[config.mk]
export PLATFORM = ihp-sg13g2
export DESIGN_NAME = mac_feeder
export DESIGN_NICKNAME = d
export VERILOG_FILES = /design/src/rtl/mac_feeder.sv
export SDC_FILE = /design/constraint.sdc
export NUM_CORES = 1
export LEC_CHECK = 0
export BUFFER_PORTS_ARGS = -buffer_cell sg13g2_buf_4
export CORE_ASPECT_RATIO = 1.2
export CORE_UTILIZATION = 40
export DETAILED_ROUTE_END_ITERATION = 7
export GPL_TIMING_DRIVEN = 1
export MAX_ROUTING_LAYER = Metal4
export SLEW_MARGIN = 20
export SYNTH_ARGS = -nofsm -noshare
export SYNTH_HDL_FRONTEND = slang
export SYNTH_SLANG_ARGS = --single-unit
[constraint.sdc]
create_clock -name clk -period 1.1 [get_ports clk]
set_input_delay 0.11 -clock clk [delete_from_list [all_inputs] [get_ports clk]]
set_output_delay 0.11 -clock clk [all_outputs]
set_load 0.05 [all_outputs]
[src/rtl/mac_feeder.sv]
// mac_feeder: buffers DEPTH FP8 operand pairs and issues them to a MAC
// over a start/done level handshake with a per-phase timeout.
module mac_feeder #(
   parameter int DEPTH = 4,
   parameter int TMO   = 255
) (
   input  logic                     clk,
   input  logic                     rst_n,
   input  logic                     load,
   input  logic [$clog2(DEPTH)-1:0] ld_addr,
   input  logic [7:0]               ld_b,
   input  logic [7:0]               ld_c,
   input  logic                     start,
   input  logic                     mac_done,
   output logic                     st_mac,
   output logic [7:0]               b_out,
   output logic [7:0]               c_out,
   output logic                     busy,
   output logic                     done,
   output logic                     err
);

   localparam int AW = $clog2(DEPTH);
   localparam logic [7:0]    TLAST = 8'(TMO - 1);
   localparam logic [AW-1:0] ILAST = AW'(DEPTH - 1);

   typedef enum logic [2:0] {
      IDLE,
      ISSUE,
      WAIT_LOW,
      WAIT_HIGH,
      GAP,
      FINISH
   } state_t;

   state_t        state, state_n;
   logic [AW-1:0] idx, idx_n;
   logic [7:0]    timer, timer_n;
   logic          st_mac_n;
   logic          err_n;
   logic [7:0]    b_n, c_n;
   logic [7:0]    buf_b [DEPTH];
   logic [7:0]    buf_c [DEPTH];
   logic          last;
   logic          expired;
   logic          wr;

   assign last    = (idx == ILAST);
   assign expired = (timer == TLAST);
   assign wr      = (state == IDLE) && load
                    && (int'(ld_addr) < DEPTH);
   assign busy    = (state != IDLE);
   assign done    = (state == FINISH);

   always_ff @(posedge clk) begin
      if (!rst_n) begin
         for (int i = 0; i < DEPTH; i++) begin
            buf_b[i] <= '0;
            buf_c[i] <= '0;
         end
      end else if (wr) begin
         buf_b[ld_addr] <= ld_b;
         buf_c[ld_addr] <= ld_c;
      end
   end

   always_ff @(posedge clk) begin
      if (!rst_n) begin
         state  <= IDLE;
         idx    <= '0;
         timer  <= '0;
         st_mac <= 1'b0;
         b_out  <= '0;
         c_out  <= '0;
         err    <= 1'b0;
      end else begin
         state  <= state_n;
         idx    <= idx_n;
         timer  <= timer_n;
         st_mac <= st_mac_n;
         b_out  <= b_n;
         c_out  <= c_n;
         err    <= err_n;
      end
   end

   always_comb begin
      state_n  = state;
      idx_n    = idx;
      timer_n  = timer;
      st_mac_n = st_mac;
      b_n      = b_out;
      c_n      = c_out;
      err_n    = err;
      unique case (state)
         IDLE: begin
            // a simultaneous load takes priority over start
            if (start && !load) begin
               idx_n   = '0;
               err_n   = 1'b0;
               state_n = ISSUE;
            end
         end
         ISSUE: begin
            b_n      = buf_b[idx];
            c_n      = buf_c[idx];
            st_mac_n = 1'b1;
            timer_n  = '0;
            state_n  = WAIT_LOW;
         end
         WAIT_LOW: begin
            if (!mac_done) begin
               timer_n = '0;
               state_n = WAIT_HIGH;
            end else if (expired) begin
               err_n    = 1'b1;
               st_mac_n = 1'b0;
               state_n  = IDLE;
            end else begin
               timer_n = timer + 8'd1;
            end
         end
         WAIT_HIGH: begin
            if (mac_done) begin
               st_mac_n = 1'b0;
               if (last) begin
                  state_n = FINISH;
               end else begin
                  idx_n   = idx + 1'b1;
                  state_n = GAP;
               end
            end else if (expired) begin
               err_n    = 1'b1;
               st_mac_n = 1'b0;
               state_n  = IDLE;
            end else begin
               timer_n = timer + 8'd1;
            end
         end
         GAP:     state_n = ISSUE;
         FINISH:  state_n = IDLE;
         default: state_n = IDLE;
      endcase
   end

endmodule

==> metrics.txt, run 1 <==
status complete, but fails checks; failing checks fanout limit; DR pass1 iterations 4; Critical Path Stages 8; R2R Setup Slk about 42 ps; IO Count 43; IO Port Bufs 42; WP buf/inv 4; commonest cells after routing, fill and taps aside tiehi (95), dfrbpq_1 (93), nand2_1 (75); Chip Height between 150 and 200 um; Fmax between 900 and 1000 MHz; clock-pin slew on the worst setup and hold paths about 30 ps; Clock Sinks 95; sequential fraction of the synthesis area a little over half; Most common cell on crit path buf_8; slowest stage cell, crit path dfrbpq_2; Num CTS Buffers 17; Synth Area per Inst around 19 um2; required time of the critical path between 1000 and 1500 ps; Max clock buf depth 2; Die Wd roughly 170 um; final-report hold violation count 0; WS Path Type reg -> reg; Max-cap violations 0; gr ovfl total 0; fin. max-slew vios 0; largest net degree at the start of global routing 17; vias per cell 5.35; crit path DAT 1230 ps; Filler cells approximately 1,200; detailed-route DRC error count 0; Clock Skews 3.36 ps; DP Area ~10,000 um2; most common cell after layout, fill and taps aside tiehi; worst path cell trace nor3_2 -> inv_4 -> nor4_2 -> buf_2 -> buf_8 -> buf_8 -> nand2_1 -> o21ai_1; n_diodes 0; 1st-iter DRT viols 170; num rows 42; hpwl dp between 10,000 and 15,000 um; Slew HR approximately nine tenths; Clock Tree Root buf_8; hold_ws between 20 and 30 ps; endpoints failing setup 0; Mapped Cells 460; Clock Latency Late Sink 300 ps; Initial Util between 40% and 50%; CTS tree done; Peak VDD IR 13.3 mV; vias in the first global route roughly 3,800; total track usage 8.74%; Yosys reg bits between 90 and 100; DR WL Metal3 approximately 6300 um; share of cells above drive strength 1 around 23%; DRT Wirelength around 15,000 um; CP top delay family simple AND/OR/NAND/NOR gates; initial antenna violation count 0; first-pass GRT wire length approximately 24,000 um; post-synth cell types 32; well tap count 0; startpoint types flop; Core ar. about 21,000 um2; vias roughly 3,700; power density cells 825 nW/um2; fin crit share approximately 96%; Slew @ Worst Pin ~200 ps; depth of the CTS H-tree 4; Hold Path Class in -> reg; Metal4 wire length between 300 and 400 um; die area 33,000 um2; Layout area overhead 33.7%; max-fanout violation count 1; Metal2 WL approximately 8600 um; crit-path max FO 6; CP peak stage delay 190 ps; DRT antenna net count 0; Static Leak ~700 nW; fin nets between 600 and 700; Synth Warn # 1; Placer Congestion between 0.5 and 0.6; min Tclk post-route approximately 1100 ps; synthesized cell area between 8000 and 9000 um2; Worst setup EP type flop; Hold Path Stages 3; Register-to-Register Path Depth 8; drt wl/cell 22.3 um; Final Cell Area ~11,000 um2; RSZ-0062 raised after global routing yes
stage by stage:
step	cells	total power [mW]	util, %	worst slack [ps]	setup TNS [ps]
after global routing	685	9.77	54.3	-38.9	-339
after global placement	622	5.96	47.8	50.6	0
final	685	9.47	54.3	41.8	0
after detailed placement	622	5.98	47.8	19.6	0
after CTS	671	9.45	53.2	3.54	0
after floorplan	554	5.71	-	-91.5	-3620
synthesized netlist by cell type:
cell	count	area share (%)
nor2_1	11	0.93
a21o_1	1	0.15
o21ai_1	71	7.5
a21oi_2	1	0.17
nand4_1	5	0.63
buf_8	11	3.0
inv_1	23	1.5
mux4_1	16	7.1
inv_4	1	0.13
nand2_1	75	6.3
buf_2	4	0.42
nor4_2	3	0.76
nor3_2	1	0.19
or3_1	3	0.44
mux2_1	1	0.21
a22oi_1	17	2.2
tiehi	1	0.085
dfrbpq_1	95	54
nand3_1	19	2.0
nand2b_1	4	0.42
buf_16	1	0.53
nor3_1	4	0.42
a21oi_1	11	1.2
or2_1	1	0.11
xnor2_1	1	0.17
and2_1	2	0.21
xor2_1	4	0.68
nand2_2	42	5.3
nand3b_1	1	0.15
nor2b_1	6	0.63
and3_1	2	0.30
buf_1	22	1.9
flip-flops by register name, summed over array words and instances, names as in the netlist:
name / cells
buf_b: 32
buf_c: 32
b_out: 8
c_out: 8
timer: 8
state: 3
idx: 2
err: 1
st_mac: 1
final timing paths:
| path | start | end |
|---|---|---|
| worst min-delay path | rst_n | buf_c[1][0]$_SDFFCE_PN0P_ |
| worst max-delay path | state[1]$_SDFFE_PN0P_ | buf_b[1][1]$_SDFFCE_PN0P_ |
| worst min register to register | err$_SDFFE_PN0P_ | err$_SDFFE_PN0P_ |
| worst max register to register | state[1]$_SDFFE_PN0P_ | buf_b[1][1]$_SDFFCE_PN0P_ |
power breakdown:
| part | internal [mW] | total, mW | switching [mW] |
|---|---|---|---|
| combinational | 0.498 | 1.07 | 0.576 |
| sequential | 4.93 | 5.00 | 0.0680 |
| clock | 2.32 | 3.40 | 1.08 |
worst min-delay path, cell delays in order:
cell and delay [ps]:
buf_4 80, nand2_1 40, o21ai_1 50
kinds of logic after synthesis:
family | synth area share (%)
AOI/OAI and AO/OA | 11.1
xor gates and xnor gates | 0.846
buffers and inverters | 7.43
DFF | 54.3
muxes | 7.32
other | 0.0846
and+or+nand+nor | 18.9
metal layers:
| metal | global-route usage (%) | vias up | part of all wire [%] |
|---|---|---|---|
| Metal5 | - | - | 0 |
| Metal4 | 0 | 0 | 2.1 |
| Metal2 | 16.3 | 1625 | 56 |
| Metal1 | - | 2001 | - |
| Metal3 | 9.69 | 37 | 41 |
timing repair:
| action | 4_1_cts | 5_1_grt |
|---|---|---|
| setup buffers | 1 | 14 |
| pin swaps | 2 | 13 |
| endpoints found under the setup margin | 2 | 58 |
| hold buffers | 16 | 0 |
| resized for setup | 2 | 21 |
| hold endpoints to repair | 50 | 0 |
area by class of cell:
type,instances,area (um2),share of cell area [%]
multi-input combinational,302,3280,28.6
clock inverter,1,5.44,0.0475
timing repair buffer,137,1850,16.1
tie,95,689,6.01
clock buffer,31,851,7.42
inverter,24,136,1.19
sequential,95,4660,40.6
No activity file was read; power rests on OpenSTA's default activity.
==> run 2: changes to the inputs <==
--- a/config.mk
+++ b/config.mk
@@ -9,7 +9,7 @@
 export CORE_ASPECT_RATIO = 1.2
 export CORE_UTILIZATION = 40
 export DETAILED_ROUTE_END_ITERATION = 7
-export GPL_TIMING_DRIVEN = 1
+export GPL_TIMING_DRIVEN = 0
 export MAX_ROUTING_LAYER = Metal4
 export SLEW_MARGIN = 20
 export SYNTH_ARGS = -nofsm -noshare
==> run 2 against run 1 <==
  * The flow finishes with violations (fanout limit, setup timing)
  * Final cell count increased by 3.8%
  * Via count increased by 12%
  * Utilization increased by 5.9 points
  * Register-to-register slack got worse by 160 ps
  * Global-route usage increased by 2.8 points
  * Largest cell class unchanged
  * Maximum frequency decreased by 13%
==> metrics.txt, run 2 (synthesized netlist as in run 1, its figures left out) <==
status complete, but fails checks; failing checks fanout limit, setup timing; final worst slack -115 ps (-157 ps); Slew HR 90.3% (-1.6 points); max-fanout violation count 1 (unchanged); power density cells 782 nW/um2 (-5.2%); vias per cell 5.77 (+8.0%); num rows 42 (unchanged); DR WL Metal3 7600 um (+20%); Metal4 wire length 1450 um (+360%); DR pass1 iterations 4 (unchanged); IO Port Bufs 40 (-4.8%); Metal2 WL 10,900 um (+27%); Clock Latency Late Sink 300 ps (about the same); initial antenna violation count 0 (unchanged); IO Count 43 (unchanged); n_diodes 0 (unchanged); Layout area overhead 48.3%; gr ovfl total 0 (unchanged); Tot Pwr 9.95 mW (+5.1%); crit path DAT 1390 ps (+160 ps); Core ar. 21,100 um2 (unchanged); depth of the CTS H-tree 4 (unchanged); RSZ-0062 raised after global routing yes; Initial Util 40.6% (unchanged); worst path cell trace buf_8 -> nor3_2 -> inv_4 -> nor4_2 -> buf_8 -> buf_16 -> buf_8 -> buf_16 -> nand2_2 -> o21ai_1; first-pass GRT wire length 30,200 um (+27%); DRT Wirelength 20,000 um (+31%); Clock Skews 5.08 ps (+1.72 ps); required time of the critical path 1270 ps (about the same); Fmax 823 MHz (-13%); Static Leak 646 nW (-5.4%); Filler cells 1,041 (-9.9%); fin cells 711 (+3.8%); fin crit share 110% (+14 points); Clock Sinks 95 (unchanged); crit-path max FO 8 (+2); 1st-iter DRT viols 292 (+72%); vias 4,106 (+12%); most common cell after layout, fill and taps aside tiehi; CP peak stage delay 190 ps (about the same); well tap count 0 (unchanged); WP buf/inv 6 (+2); clock-pin slew on the worst setup and hold paths 30 ps (about the same); endpoints failing setup 65 (+65); vias in the first global route 4,228 (+10%); final-report hold violation count 0 (unchanged); Clock Tree Root buf_8; biggest regs buf_b x32, buf_c x32; Placer Congestion 0.570 (+0.80%); CTS tree done; total track usage 11.5% (+2.8 points); hpwl dp 13,600 um (+21%); Max-cap violations 0 (unchanged); share of cells above drive strength 1 26.0% (+3.1 points); Hold Path Class in -> reg; Worst setup EP type flop; Peak VDD IR 4.84 mV (-64%); fin. max-slew vios 0 (unchanged); commonest cells after routing, fill and taps aside tiehi (95), dfrbpq_1 (91), nand2_1 (72); min Tclk post-route 1220 ps (+157 ps); slowest stage cell, crit path dfrbpq_2; dpl cells 623 (+0.16%); fin nets 721 (+3.7%); Chip Height 195 um (unchanged); WS Path Type reg -> reg; Num CTS Buffers 17 (unchanged); Die Wd 169 um (unchanged); detailed-route DRC error count 0 (unchanged); Max clock buf depth 2 (unchanged); Slew @ Worst Pin 244 ps (+41.0 ps); DRT antenna net count 0 (unchanged); startpoint types flop; drt wl/cell 28.1 um (+26%); CP top delay family buffers and inverters; die area 33,000 um2 (unchanged); largest net degree at the start of global routing 17 (unchanged); pre-CTS WS -730 ps (-750 ps); Most common cell on crit path buf_8
==> run 2: changes by cell type in the layout (fill, tap and decap cells not counted), sizes merged <==
cell / before / now
buf: 152 / 178
==> run 2: area by class of cell <==
cell class / count / area (um2) / share of cell area [%]
buffer: 31 / 610 / 4.80
multi-input combinational: 302 / 3340 / 26.3
sequential: 95 / 4660 / 36.7
clock inverter: 1 / 5.44 / 0.0428
inverter: 24 / 142 / 1.11
clock buffer: 31 / 851 / 6.69
tie: 95 / 689 / 5.42
timing repair buffer: 132 / 2410 / 19.0
==> run 2: timing repair <==
item,4_1_cts,5_1_grt
gates cloned,0,0
gates resized for setup,108,43
hold buffers,16,0
pin swaps,19,24
setup buffers,31,23
setup endpoints to repair,92,87
hold endpoints to repair,58,0
==> run 2: worst min-delay path: cells and delay by family <==
kind                   cells  cell delay [ps]
buffers and inverters      1               70
AND/OR/NAND/NOR            1               50
AO/OA/AOI/OAI              2              140
==> run 2: final timing paths <==
path	cells after the start	slack, ps	start	to
max reg2reg	10	-120	state[0]$_SDFFE_PN0P_	buf_b[1][6]$_SDFFCE_PN0P_
min reg2reg	2	300	err$_SDFFE_PN0P_	err$_SDFFE_PN0P_
min	4	90	load	state[0]$_SDFFE_PN0P_
max	10	-120	state[0]$_SDFFE_PN0P_	buf_b[1][6]$_SDFFCE_PN0P_
==> run 2: power breakdown <==
group | internal (mW) | total (mW) | switching (mW)
combinational | 0.806 | 1.52 | 0.716
sequential | 4.93 | 5.01 | 0.0757
clock | 2.32 | 3.42 | 1.09
==> run 2: layer usage <==
| metal | track usage [%] | vias up | share of wire [%] |
|---|---|---|---|
| Metal1 | - | 2052 | - |
| Metal2 | 22.7 | 1901 | 55 |
| Metal3 | 11.2 | 153 | 38 |
| Metal4 | 0.749 | 0 | 7.3 |
| Metal5 | - | - | 0 |
==> run 2: per-stage QoR <==
stage	util (%)	cell area (um2)	setup TNS (ps)	hold slack, ps
6_report	60.2	12700	-3270	94.2
5_1_grt	60.2	12700	-6250	85.3
4_1_cts	58.2	12300	-2060	75.5
3_5_place_dp	47.6	10100	-42860	286
3_3_place_gp	46.6	9840	-11770	280
2_1_floorplan	-	9260	-3620	199
==> run 3: changes to the inputs <==
--- a/config.mk
+++ b/config.mk
@@ -7,10 +7,11 @@
 export LEC_CHECK = 0
 export BUFFER_PORTS_ARGS = -buffer_cell sg13g2_buf_4
 export CORE_ASPECT_RATIO = 1.2
-export CORE_UTILIZATION = 40
+export CORE_UTILIZATION = 50
 export DETAILED_ROUTE_END_ITERATION = 7
 export GPL_TIMING_DRIVEN = 0
 export MAX_ROUTING_LAYER = Metal4
+export PLACE_DENSITY = 0.74
 export SLEW_MARGIN = 20
 export SYNTH_ARGS = -nofsm -noshare
 export SYNTH_HDL_FRONTEND = slang
==> run 3 against run 2 <==
  * The run still ends with fanout limit, setup timing unresolved
  * Maximum frequency grew 1.8%
  * Non-clock buffer count grew 7
  * Clock skew grew 6.3 ps
  * Global-route usage grew 2.4 points
  * Hold slack gained 1.3 ps
==> metrics.txt, run 3 (synthesized netlist as in run 1, its figures left out) <==
1st-iter DRT viols 348 (+19%); CP top delay family buffers and inverters; total track usage 13.9% (+2.4 points); final worst slack -93.6 ps (+21.7 ps); Max clock buf depth 2 (unchanged); Setup TNS -3230 ps (+39.4 ps); commonest cells after routing, fill and taps aside tiehi (95), dfrbpq_1 (93), nand2_1 (73); clock-pin slew on the worst setup and hold paths 30 ps (about the same); Slew HR 90.1% (-0.16 points); most common cell after layout, fill and taps aside tiehi; n_diodes 0 (unchanged); initial antenna violation count 0 (unchanged); detailed-route DRC error count 0 (unchanged); Clock Tree Root buf_8; IO Count 43 (unchanged); biggest regs buf_b x32, buf_c x32; max-fanout violation count 1 (unchanged); Layout area overhead 47.5%; Die Wd 155 um (-8.4%); largest net degree at the start of global routing 17 (unchanged); Metal2 WL 11,800 um (+7.8%); crit-path max FO 8 (unchanged); Placer Congestion 0.571 (about the same); gr ovfl total 0 (unchanged); well tap count 0 (unchanged); min Tclk post-route 1190 ps (-21.7 ps); Core ar. 16,600 um2 (-21%); Clock Skews 11.4 ps (+6.35 ps); hold_sp load; vias 4,400 (+7.2%); Worst setup EP type flop; CTS tree done; share of cells above drive strength 1 25.9% (-0.17 points); Clock Latency Late Sink 300 ps (about the same); num rows 37 (-12%); fin. max-slew vios 0 (unchanged); slowest stage cell, crit path dfrbpq_2; Metal4 wire length 1760 um (+21%); fin cells 704 (-0.98%); R2R Setup Slk -90 ps (+20 ps); fin nets 728 (+0.97%); fin crit share 109% (-2.0 points); first-pass GRT wire length 29,900 um (-0.81%); final-report hold violation count 0 (unchanged); Register-to-Register Path Depth 9 (-1); Static Leak 387 nW (-40%); hold_ws 95.5 ps (+1.33 ps); Hold Path Class in -> reg; Chip Height 178 um (-8.7%); crit path DAT 1350 ps (-40 ps); worst reg2reg path startpoint state[1]$_SDFFE_PN0P_; Most common cell on crit path buf_8; Num CTS Buffers 17 (unchanged); required time of the critical path 1260 ps (about the same); Max-cap violations 0 (unchanged); worst path cell trace buf_8 -> nor3_2 -> inv_4 -> nor4_2 -> buf_4 -> buf_8 -> buf_16 -> nand2_2 -> o21ai_1; DR pass1 iterations 5 (+1); power density cells 774 nW/um2 (-1.0%); Filler cells 611 (-41%); vias per cell 6.25 (+8.2%); Initial Util 51.5% (+11 points); DRT antenna net count 0 (unchanged); vias in the first global route 4,060 (-4.0%); RSZ-0062 raised after global routing yes; endpoints failing setup 66 (+1.5%); drt wl/cell 29.9 um (+6.3%); Clock Sinks 95 (unchanged); WS Path Type reg -> reg; DRT Wirelength 21,000 um (+5.2%); hpwl dp 13,400 um (-1.5%); WP buf/inv 5 (-1); die area 27,600 um2 (-16%); IO Port Bufs 40 (unchanged); startpoint types flop; status complete, but fails checks; Slew @ Worst Pin 248 ps (+4.11 ps); depth of the CTS H-tree 4 (unchanged); reg2reg end buf_c[1][6]$_SDFFCE_PN0P_; dpl cells 623 (unchanged); DR WL Metal3 7490 um (-1.5%); Hold Path Stages 4 (unchanged); Fmax 838 MHz (+1.8%); CP peak stage delay 190 ps (about the same); failing checks fanout limit, setup timing; Peak VDD IR 17.2 mV (+260%); Hold Path End state[0]$_SDFFE_PN0P_; pre-CTS WS -746 ps (-15.9 ps)
-- run 3: where the power goes --
part	total (mW)	switching, mW	internal [mW]
sequential	5.01	0.0769	4.93
combinational	1.56	0.742	0.816
clock	3.23	1.05	2.18
total	9.80	1.87	7.93
-- run 3: per-stage QoR --
stage          cell area [um2]  util, %  power (mW)
6_report                 12600     76.0        9.80
5_1_grt                  12600     76.0        10.1
4_1_cts                  12200     73.4        9.59
3_5_place_dp             10100     60.4        6.05
3_3_place_gp              9840     59.1        5.99
2_1_floorplan             9260        -        5.71
-- run 3: worst max-delay path by stage --
stage | slack, ps | endpoint | depth (start not counted) | from
5_1_grt | -160 | buf_b[0][4]$_SDFFCE_PN0P_ | 9 | state[1]$_SDFFE_PN0P_
6_report | -90 | buf_c[1][6]$_SDFFCE_PN0P_ | 9 | state[1]$_SDFFE_PN0P_
3_3_place_gp | -220 | buf_b[0][1]$_SDFFCE_PN0P_ | 7 | state[2]$_SDFFE_PN0P_
2_1_floorplan | -90 | buf_b[0][0]$_SDFFCE_PN0P_ | 7 | state[0]$_SDFFE_PN0P_
4_1_cts | -80 | buf_b[2][4]$_SDFFCE_PN0P_ | 9 | state[0]$_SDFFE_PN0P_
3_5_place_dp | -750 | buf_c[0][4]$_SDFFCE_PN0P_ | 9 | state[0]$_SDFFE_PN0P_
-- run 3: cell type report --
cell class | count | area, um2 | area share (%)
sequential | 95 | 4660 | 36.8
multi-input combinational | 302 | 3320 | 26.2
clock inverter | 1 | 5.44 | 0.0430
inverter | 24 | 136 | 1.08
clock buffer | 17 | 749 | 5.92
timing repair buffer | 136 | 2460 | 19.5
buffer | 34 | 628 | 4.96
tie | 95 | 689 | 5.45
-- run 3: worst reg2reg max path, stage by stage, from the launching register on --
cell,delay [ps]
dfrbpq_2,190
buf_8,80
nor3_2,150
inv_4,60
nor4_2,140
buf_4,170
buf_8,100
buf_16,80
nand2_2,40
o21ai_1,50
-- run 3: what timing repair did --
| item | in CTS | in global routing |
|---|---|---|
| hold buffers | 16 | 0 |
| gates cloned | 0 | 0 |
| endpoints found under the setup margin | 92 | 86 |
| endpoints found under the hold margin | 52 | 0 |
| setup buffers | 29 | 25 |
| pin swaps | 26 | 22 |
| gates resized for setup | 114 | 34 |
-- run 3: layer usage --
metal,track usage (%),up-vias,share of wire [%]
Metal1,-,2067,-
Metal2,29.3,2096,56
Metal3,12.5,237,36
Metal5,-,-,0
Metal4,0.268,0,8.4
